## src/rtl/extend_pkg.sv

```systemverilog
// Shared definitions for the immediate extender: ImmSrc encoding and bus widths.
// Optional registered output is enabled with the EXTEND_REG_EN macro.
package extend_pkg;

  localparam int INSTR_W_DEF = 18;
  localparam int DATA_W_DEF  = 32;
  localparam int IMM13_W     = 13;

  typedef enum logic [1:0] {
    IMM_ZE13   = 2'b00,
    IMM_SE13   = 2'b01,
    IMM_SE18S2 = 2'b10,
    IMM_RSVD   = 2'b11
  } imm_src_e;

endpackage

```

## src/rtl/extend_core.sv

```systemverilog
// Combinational immediate decode: ImmSrc/Instr -> ExtImm/ImmErr, zero latency, no state.
// An unknown ImmSrc drives unknown outputs so upstream X problems stay visible.
module extend_core
  import extend_pkg::*;
#(
  parameter int INSTR_W = INSTR_W_DEF,
  parameter int DATA_W  = DATA_W_DEF
) (
  input  logic [1:0]         ImmSrc,
  input  logic [INSTR_W-1:0] Instr,
  output logic [DATA_W-1:0]  ExtImm,
  output logic               ImmErr
);

  always_comb begin
    ExtImm = '0;
    ImmErr = 1'b0;
    case (ImmSrc)
      IMM_ZE13:   ExtImm = {{(DATA_W-IMM13_W){1'b0}}, Instr[IMM13_W-1:0]};
      IMM_SE13:   ExtImm = {{(DATA_W-IMM13_W){Instr[IMM13_W-1]}}, Instr[IMM13_W-1:0]};
      // word-aligned branch offset: scale by 4, sign from the top field bit
      IMM_SE18S2: ExtImm = {{(DATA_W-INSTR_W-2){Instr[INSTR_W-1]}}, Instr, 2'b00};
      IMM_RSVD:   ImmErr = 1'b1;
      default: begin
        ExtImm = 'x;
        ImmErr = 1'bx;
      end
    endcase
  end

endmodule

```

## src/rtl/extend.sv

```systemverilog
// Immediate extender top: combinational decode plus sticky error flag and,
// with EXTEND_REG_EN defined, a one-cycle registered copy ExtImmQ.
module extend
  import extend_pkg::*;
#(
  parameter int INSTR_W = INSTR_W_DEF,
  parameter int DATA_W  = DATA_W_DEF
) (
  input  logic               clk,
  input  logic               rst_n,
  input  logic [1:0]         ImmSrc,
  input  logic [INSTR_W-1:0] Instr,
  output logic [DATA_W-1:0]  ExtImm,
  output logic               ImmErr,
  output logic               ErrSticky
`ifdef EXTEND_REG_EN
  ,
  output logic [DATA_W-1:0]  ExtImmQ
`endif
);

  extend_core #(
    .INSTR_W(INSTR_W),
    .DATA_W (DATA_W)
  ) u_core (
    .ImmSrc(ImmSrc),
    .Instr (Instr),
    .ExtImm(ExtImm),
    .ImmErr(ImmErr)
  );

  // only reset clears the error record
  always_ff @(posedge clk or negedge rst_n) begin
    if (!rst_n) begin
      ErrSticky <= 1'b0;
    end else if (ImmErr) begin
      ErrSticky <= 1'b1;
    end
  end

`ifdef EXTEND_REG_EN
  always_ff @(posedge clk or negedge rst_n) begin
    if (!rst_n) begin
      ExtImmQ <= '0;
    end else begin
      ExtImmQ <= ExtImm;
    end
  end
`endif

endmodule

```

## config.mk

```make
export PLATFORM = asap7
export DESIGN_NAME = extend
export DESIGN_NICKNAME = d
export VERILOG_FILES = /design/src/rtl/extend_pkg.sv /design/src/rtl/extend_core.sv /design/src/rtl/extend.sv
export SDC_FILE = /design/constraint.sdc
export NUM_CORES = 1
export LEC_CHECK = 0
export BUFFER_PORTS_ARGS = -buffer_cell BUFx2_ASAP7_75t_R
export CORE_UTILIZATION = 30
export CORNER = TC
export CTS_BUF_LIST = BUFx4_ASAP7_75t_R BUFx8_ASAP7_75t_R
export CTS_CLUSTER_DIAMETER = 30
export DETAILED_ROUTE_END_ITERATION = 10
export PLACE_DENSITY = 0.78
export REMOVE_ABC_BUFFERS = 1
export SYNTH_ARGS = -nofsm -noshare
export SYNTH_HDL_FRONTEND = slang
export SYNTH_SLANG_ARGS = --single-unit
```

## constraint.sdc

```tcl
# times in ps, capacitances in fF
create_clock -name clk -period 100 [get_ports clk]
set_input_delay 5 -clock clk [delete_from_list [all_inputs] [get_ports clk]]
set_output_delay 5 -clock clk [all_outputs]
set_load 5 [all_outputs]
```

==> results.ini, run 1 <==
[detailed_routing]
wl_m2_um = 50
firstDrtPassIters = 4
routed_via_density = 5.28
route.vias.total = 718
wl_per_cell_um = 1.56
m4WireLength_um = 27
ant_nets = 0
drt_iter0_drc = 5
wl_m3_um = 104
detail_route.wirelength_um = 212
drc = 0

[clock_network]
clkSlewWorstSetupHoldPaths_ps = 0.1
insertion_delay_ps = 0.04

[global_route]
grt_max_degree = 15
grt_pass1_vias = 704
track_usage = 0.0645
gr-total-overflow = 0
grt_first_pass_wirelength_um = 306

[timing]
fmax_mhz = 8240
tightest_slew_ps = 32.3
slew_headroom = 0.899
worst_slack_ps = -21.4
period_needed_ps = 121
setup-violations-final = 31
slew_violations = 0
rsz0062_at_grt = true
hold_violations = 0
fin_crit_sh = 1.21
clock_skew_ps = 0
whs_ps = 11.6

[critical_path]
worstPathMaxFanout = 6
crit_arrival_ps = 116
reg2regPathDepth = 2
end_kind = output pin
critPathLaunchType = input port
cp.required_ps = 95
critPathKind = input port to output pin

[place]
hpwl_um = 160
place_congestion = 0.492
port_buffers = 55
post_dp_cell_area_um2 = 9.78

[min_path]
hold_path.class = input port to asynchronous set/reset pin

[synthesis]
netlist_area_um2 = 5.31
avgSynthCellArea_um2 = 0.0948
yosys_warnings = 1
yosys_register_bits = 1
seq_area_frac_synth = 0.0714
yosysUniqueCellTypes = 15
synthCells = 56

[job]
max_cap_violations = 0

[status]
violations = negative setup slack
status = finished, violations left

[power]
powerDensity_mw_per_mm2 = 15800
leakage_nw = 14.4
max-vdd-ir-drop_mv = 4.28

[final_layout]
mostFrequentLayoutCells = 22 x BUFx6f, 20 x BUFx2, 17 x AO21x2, 17 x BUFx3, 11 x AND3x1
max_flop_register = ErrSticky
stdcell_area_um2 = 12.2
layout_commonest_cell = BUFx6f
antenna_cells = 0
largestRegisters = ErrSticky (1)
area_delta_synth_final_pct = 131
nets = 130
drive_gt1_frac = 0.858
largest_reg_flops = 1

[floorplan]
ios = 56
fp.dieH_um = 6.21
dieArea_um2 = 38.5
die_w_um = 6.21
start_util = 0.315
rows = 15
core_um2 = 16.8

-- final cells by class --
type                       count  area [um2]
timing repair buffer          64        7.03
multi-input combinational     37        3.67
inverter                       3       0.248
tie                            1      0.0437
fill                          99        4.59
tap                           30       0.875
sequential                     1       0.379
-- worst paths after layout --
check                                 startpoint               endpoint  slack (ps)
setup / recovery                       Instr[12]             ExtImm[31]         -21
hold / removal                             rst_n  ErrSticky$_DFFE_PN0P_          12
setup reg to reg           ErrSticky$_DFFE_PN0P_  ErrSticky$_DFFE_PN0P_          -5
hold reg to reg            ErrSticky$_DFFE_PN0P_  ErrSticky$_DFFE_PN0P_          72
max in group asynchronous                  rst_n  ErrSticky$_DFFE_PN0P_          77
min in group clk                       Instr[13]             ExtImm[15]          61
-- Yosys cell counts (all sizes together) --
master,instances,area share
TIEHI,1,0.0082
AO21,17,0.32
DFFASRHQN,1,0.071
AND3,12,0.22
OR2,1,0.016
BUF,15,0.23
OA21,1,0.019
AND2,5,0.082
INV,3,0.033
-- report_power, final --
group	leakage, nW	switching [mW]	internal [mW]
Combinational	14.2	0.0886	0.0950
Sequential	0.208	0.00000000703	0.0104
Clock	0	0	0
-- logic make-up (layout without fill, tap and decap cells) --
kind of cell	after synthesis	count (layout)	synth area share
AOI/OAI and AO/OA	18	19	0.343
and+or+nand+nor	18	18	0.319
buffers and inverters	18	67	0.258
other	1	1	0.00824
DFF	1	1	0.0714
-- timing repair --
| action | 4_1_cts | 5_1_grt |
|---|---|---|
| setup endpoints to repair | 35 | 33 |
| gates cloned | 1 | 0 |
| pin swaps | 6 | 1 |
| hold endpoints to repair | 1 | 0 |
| setup buffers | 1 | 0 |
| gates resized for setup | 85 | 5 |
| hold buffers | 1 | 0 |
-- metrics by stage --
stage	setup slack (ps)	utilization	total power [mW]	instances	setup TNS, ps
3_5_place_dp	-42.6	0.581	0.153	133	-1164
4_1_cts	-22.6	0.721	0.192	136	-549
3_3_place_gp	-39.3	0.581	0.152	133	-1099
5_1_grt	-23.8	0.727	0.199	136	-601
2_1_floorplan	-111	-	0.0931	41	-1470
6_report	-21.4	0.727	0.194	136	-525
-- metal layers --
| layer | share of wire | GRT usage |
|---|---|---|
| M2 | 0.24 | 0.0955 |
| M3 | 0.49 | 0.150 |
| M4 | 0.13 | 0.0316 |
| M5 | 0.14 | 0.0360 |
| M6 | 0 | 0 |
| M7 | 0 | 0 |
-- critical path, stage by stage --
cell,delay (ps)
BUFx3,17
AND3x4,27
AO21x2,36
BUFx3,29
Power figures use the tool's default switching activity.
==> run 2: changes to the inputs <==
--- a/config.mk
+++ b/config.mk
@@ -6,12 +6,13 @@
 export NUM_CORES = 1
 export LEC_CHECK = 0
 export BUFFER_PORTS_ARGS = -buffer_cell BUFx2_ASAP7_75t_R
-export CORE_UTILIZATION = 30
+export CORE_AREA = 1 1 5.1 5.3
 export CORNER = TC
 export CTS_BUF_LIST = BUFx4_ASAP7_75t_R BUFx8_ASAP7_75t_R
 export CTS_CLUSTER_DIAMETER = 30
 export DETAILED_ROUTE_END_ITERATION = 10
-export PLACE_DENSITY = 0.78
+export DIE_AREA = 0 0 6.1 6.3
+export PLACE_DENSITY = 0.8
 export REMOVE_ABC_BUFFERS = 1
 export SYNTH_ARGS = -nofsm -noshare
 export SYNTH_HDL_FRONTEND = slang
==> constraint.sdc (replaced) <==
# times in ps, capacitances in fF
create_clock -name clk -period 130 [get_ports clk]
set_input_delay 6.5 -clock clk [delete_from_list [all_inputs] [get_ports clk]]
set_output_delay 6.5 -clock clk [all_outputs]
set_load 5 [all_outputs]
==> results.ini, run 2 (synthesized netlist as in run 1, its figures left out) <==
[timing]
slew_headroom = 0.907  ; +0.00788
rsz0062_at_grt = false
hold_violations = 0  ; unchanged
clock_skew_ps = 0  ; unchanged
tightest_slew_ps = 29.8  ; -2.52 ps
setup-violations-final = 0  ; -100%
fin_crit_sh = 0.981
slew_violations = 0  ; unchanged
fmax_mhz = 7840
period_needed_ps = 128
worst_slack_ps = 2.43  ; +23.9 ps

[place]
place_worst_setup_slack_ps = -14.3  ; +28.4 ps
hpwl_um = 162  ; +1.8%
post_dp_cell_area_um2 = 9.93  ; +1.5%
place_congestion = 0.502  ; +2.0%
port_buffers = 55  ; unchanged

[power]
powerDensity_mw_per_mm2 = 12200  ; -23%
leakage_nw = 12.3  ; -15%
max-vdd-ir-drop_mv = 3.38  ; -21%

[final_layout]
largest_reg_flops = 1  ; unchanged
drive_gt1_frac = 0.858  ; unchanged
nets = 130  ; unchanged
area_delta_synth_final_pct = 112
stdcell_area_um2 = 11.2  ; -8.3%
antenna_cells = 0  ; unchanged
layout_commonest_cell = BUFx2
mostFrequentLayoutCells = 24 x BUFx2, 22 x BUFx3, 17 x AO21x2
max_flop_register = ErrSticky
largestRegisters = ErrSticky (1)

[global_route]
grt_max_degree = 15  ; unchanged
gr-total-overflow = 0  ; unchanged
grt_pass1_vias = 744  ; +5.7%
track_usage = 0.0679  ; +0.00338
grt_first_pass_wirelength_um = 335  ; +9.5%

[floorplan]
die_w_um = 6.10  ; -1.7%
rows = 15  ; unchanged
dieArea_um2 = 38.4  ; -0.19%
core_um2 = 16.4  ; -2.6%
ios = 56  ; unchanged
fp.dieH_um = 6.30  ; +1.5%
start_util = 0.324  ; +0.00842

[detailed_routing]
drc = 0  ; unchanged
drt_iter0_drc = 11  ; +6
wl_per_cell_um = 1.52  ; -2.4%
firstDrtPassIters = 2  ; -2
wl_m3_um = 107  ; +2.9%
route.vias.total = 717  ; -0.14%
ant_nets = 0  ; unchanged
detail_route.wirelength_um = 207  ; -2.4%
wl_m2_um = 49  ; -2.0%
routed_via_density = 5.27  ; -0.14%
m4WireLength_um = 23  ; -15%

[min_path]
hold_path.class = input port to asynchronous set/reset pin

[critical_path]
crit_arrival_ps = 121  ; +5 ps
critPathKind = input port to output pin
worstPathMaxFanout = 5  ; -1
critPathLaunchType = input port
end_kind = output pin
cp.required_ps = 124  ; +28 ps

[status]
status = complete, no violations

[job]
max_cap_violations = 0  ; unchanged

[clock_network]
clkSlewWorstSetupHoldPaths_ps = 0.1  ; about the same
insertion_delay_ps = 0.04  ; about the same
postCtsSetupBuffers = 0  ; -1

[run 2: critical path, stage by stage]
cell and delay (ps):
BUFx4f 17, AND3x4 30, BUFx6f 19, AO21x2 27, BUFx6f 20
[run 2: layer usage]
layer	GRT usage	part of all wire	vias to the layer above
M1	-	-	280
M6	0	0	0
M4	0.0298	0.11	39
M5	0.0424	0.12	0
M3	0.152	0.52	72
M2	0.103	0.24	326
M7	0	0	-
[run 2: path summary, 6_finish.rpt]
kind | from | end | slack (ps) | depth (start not counted)
setup / recovery | ImmSrc[0] | ExtImm[18] | 2 | 5
hold / removal | rst_n | ErrSticky$_DFFE_PN0P_ | 13 | 2
setup reg to reg | ErrSticky$_DFFE_PN0P_ | ErrSticky$_DFFE_PN0P_ | 25 | 2
hold reg to reg | ErrSticky$_DFFE_PN0P_ | ErrSticky$_DFFE_PN0P_ | 73 | 2
max in group asynchronous | rst_n | ErrSticky$_DFFE_PN0P_ | 106 | 2
min in group clk | ImmSrc[0] | ErrSticky$_DFFE_PN0P_ | 54 | 3
[run 2: area by class of cell]
class / instances / area (um2)
flip-flops and latches: 1 / 0.379
repair buffers: 64 / 6.07
inverters: 3 / 0.190
tie cells: 1 / 0.0437
well taps: 30 / 0.875
fillers: 100 / 5.18
multi-input cells: 37 / 3.67
[run 2: metrics by stage]
step,util,cells,total power [mW],hold WS [ps],TNS [ps]
CTS,0.681,136,0.136,13.5,0
floorplan,-,41,0.0716,-14.7,-1089
finish,0.684,136,0.137,13.2,0
global route,0.684,136,0.141,14.2,0
detailed placement,0.605,134,0.119,-2.23,-281
global placement,0.605,134,0.119,-2.24,-248
[run 2: where the power goes]
group | total [mW] | switching [mW] | internal (mW)
combinational | 0.129 | 0.0661 | 0.0626
clock | 0 | 0 | 0
sequential | 0.00798 | 0.00000000486 | 0.00798
[run 2: timing repair]
item,CTS,global route
hold endpoints to repair,1,0
setup endpoints to repair,30,21
hold buffers,1,0
gates resized for setup,53,2
gates cloned,1,0
pin swaps,1,1
==> run 3: changes to the inputs <==
--- a/config.mk
+++ b/config.mk
@@ -6,13 +6,12 @@
 export NUM_CORES = 1
 export LEC_CHECK = 0
 export BUFFER_PORTS_ARGS = -buffer_cell BUFx2_ASAP7_75t_R
-export CORE_AREA = 1 1 5.1 5.3
+export CORE_UTILIZATION = 30
 export CORNER = TC
 export CTS_BUF_LIST = BUFx4_ASAP7_75t_R BUFx8_ASAP7_75t_R
 export CTS_CLUSTER_DIAMETER = 30
 export DETAILED_ROUTE_END_ITERATION = 10
-export DIE_AREA = 0 0 6.1 6.3
-export PLACE_DENSITY = 0.8
+export PLACE_DENSITY = 0.78
 export REMOVE_ABC_BUFFERS = 1
 export SYNTH_ARGS = -nofsm -noshare
 export SYNTH_HDL_FRONTEND = slang
==> constraint.sdc (replaced) <==
# times in ps, capacitances in fF
create_clock -name clk -period 110 [get_ports clk]
set_input_delay 5.5 -clock clk [delete_from_list [all_inputs] [get_ports clk]]
set_output_delay 5.5 -clock clk [all_outputs]
set_load 5 [all_outputs]
==> results.ini, run 3 (synthesized netlist as in run 1, its figures left out) <==
[min_path]
hold_path.class = input port to asynchronous set/reset pin

[floorplan]
die_w_um = 6.21  ; +1.7%
dieArea_um2 = 38.5  ; +0.19%
rows = 15  ; unchanged
fp.dieH_um = 6.21  ; -1.5%
start_util = 0.315  ; -0.00842
core_um2 = 16.8  ; +2.7%
ios = 56  ; unchanged

[final_layout]
drive_gt1_frac = 0.858  ; unchanged
layout_commonest_cell = BUFx2
max_flop_register = ErrSticky
nets = 130  ; unchanged
layout.cells.non_filler = 136  ; unchanged
antenna_cells = 0  ; unchanged
largestRegisters = ErrSticky (1)
area_delta_synth_final_pct = 130
final_core_util = 0.725  ; +0.0402
stdcell_area_um2 = 12.2  ; +8.7%
mostFrequentLayoutCells = 23 x BUFx2, 22 x BUFx6f, 17 x AO21x2
largest_reg_flops = 1  ; unchanged

[timing]
clock_skew_ps = 0  ; unchanged
setup-violations-final = 30  ; +30
slew_violations = 0  ; unchanged
fmax_mhz = 8170
rsz0062_at_grt = true
fin_crit_sh = 1.11
tightest_slew_ps = 32.3  ; +2.52 ps
worst_slack_ps = -12.4  ; -14.8 ps
whs_ps = 12.1  ; -1.12 ps
hold_violations = 0  ; unchanged
period_needed_ps = 122
slew_headroom = 0.899  ; -0.00788

[critical_path]
reg2regPathDepth = 2  ; unchanged
critPathKind = input port to output pin
crit_arrival_ps = 117  ; -4 ps
critPathLaunchType = input port
cp.required_ps = 105  ; -19 ps
end_kind = output pin
worstPathMaxFanout = 6  ; +1
reg2reg_slack_ps = 5  ; -20 ps

[job]
max_cap_violations = 0  ; unchanged

[global_route]
grtUsagem3 = 0.150  ; -0.00229
grt_max_degree = 15  ; unchanged
grt_pass1_vias = 703  ; -5.5%
grtUsagem4 = 0.0316  ; +0.00180
gr-total-overflow = 0  ; unchanged
grt_use_m2 = 0.0955  ; -0.00757
track_usage = 0.0645  ; -0.00338
busiest_layer = M3
grt_first_pass_wirelength_um = 306  ; -8.7%

[power]
leakage_nw = 14.2  ; +16%
max-vdd-ir-drop_mv = 3.89  ; +15%
powerDensity_mw_per_mm2 = 14400  ; +18%

[place]
hpwl_um = 160  ; -1.7%
place_congestion = 0.492  ; -2.0%
post_dp_cell_area_um2 = 9.78  ; -1.5%
port_buffers = 55  ; unchanged
placed_cells = 133  ; -0.75%

[detailed_routing]
firstDrtPassIters = 4  ; +2
drc = 0  ; unchanged
route.vias.total = 715  ; -0.28%
drt_iter0_drc = 5  ; -6
ant_nets = 0  ; unchanged
routed_via_density = 5.26  ; -0.28%
detail_route.wirelength_um = 212  ; +2.4%
wl_per_cell_um = 1.56  ; +2.4%

[clock_network]
insertion_delay_ps = 0.04  ; about the same
clkSlewWorstSetupHoldPaths_ps = 0.1  ; about the same

[status]
status = finished, violations left
violations = negative setup slack

## run 3: changes by cell type in the layout (fill, tap and decap cells not counted)
cell	previous run	this run
BUFx12f	0	2
INVx5	0	2
BUFx6f	10	22
INVx3	2	0
BUFx2	24	23
BUFx4f	8	3
BUFx3	22	14
## run 3: repair_timing
| action | 4_1_cts | 5_1_grt |
|---|---|---|
| setup endpoints to repair | 32 | 30 |
| setup buffers | 1 | 0 |
| hold endpoints to repair | 1 | 0 |
| resized for setup | 84 | 3 |
| cloned | 1 | 0 |
| pin swaps | 5 | 1 |
| hold buffers | 1 | 0 |
## run 3: stage by stage
step | setup slack (ps) | power [mW] | setup TNS [ps]
global route | -14.8 | 0.180 | -324
finish | -12.4 | 0.176 | -250
CTS | -13.6 | 0.175 | -273
global placement | -30.3 | 0.138 | -806
floorplan | -102 | 0.0846 | -1343
detailed placement | -33.6 | 0.139 | -869
## run 3: worst max-delay path, stage by stage
cell and delay [ps]:
BUFx3 17, AND3x4 27, AO21x2 36, BUFx3 29
## run 3: cell type report
class / count / area, um2
fillers: 100 / 4.64
flip-flops and latches: 1 / 0.379
well taps: 30 / 0.875
repair buffers: 64 / 6.98
tie cells: 1 / 0.0437
inverters: 3 / 0.248
multi-input cells: 37 / 3.67
## run 3: worst paths after layout
check	from	endpoint
max in group asynchronous	rst_n	ErrSticky$_DFFE_PN0P_
min in group clk	Instr[13]	ExtImm[15]
setup / recovery	Instr[12]	ExtImm[31]
hold / removal	rst_n	ErrSticky$_DFFE_PN0P_
setup reg to reg	ErrSticky$_DFFE_PN0P_	ErrSticky$_DFFE_PN0P_
hold reg to reg	ErrSticky$_DFFE_PN0P_	ErrSticky$_DFFE_PN0P_
## run 3: layer usage
layer	up-vias	share of wire	wire, um
M5	0	0.14	29
M6	0	0	0
M3	72	0.49	104
M4	36	0.13	27
M7	-	0	0
M2	327	0.24	50
M1	280	-	-
## run 3: report_power, final
part	leakage [nW]	switching [mW]	internal, mW
Clock	0	0	0
Combinational	14.0	0.0805	0.0859
Sequential	0.208	0.00000000639	0.00944
Total	14.2	0.0805	0.0954
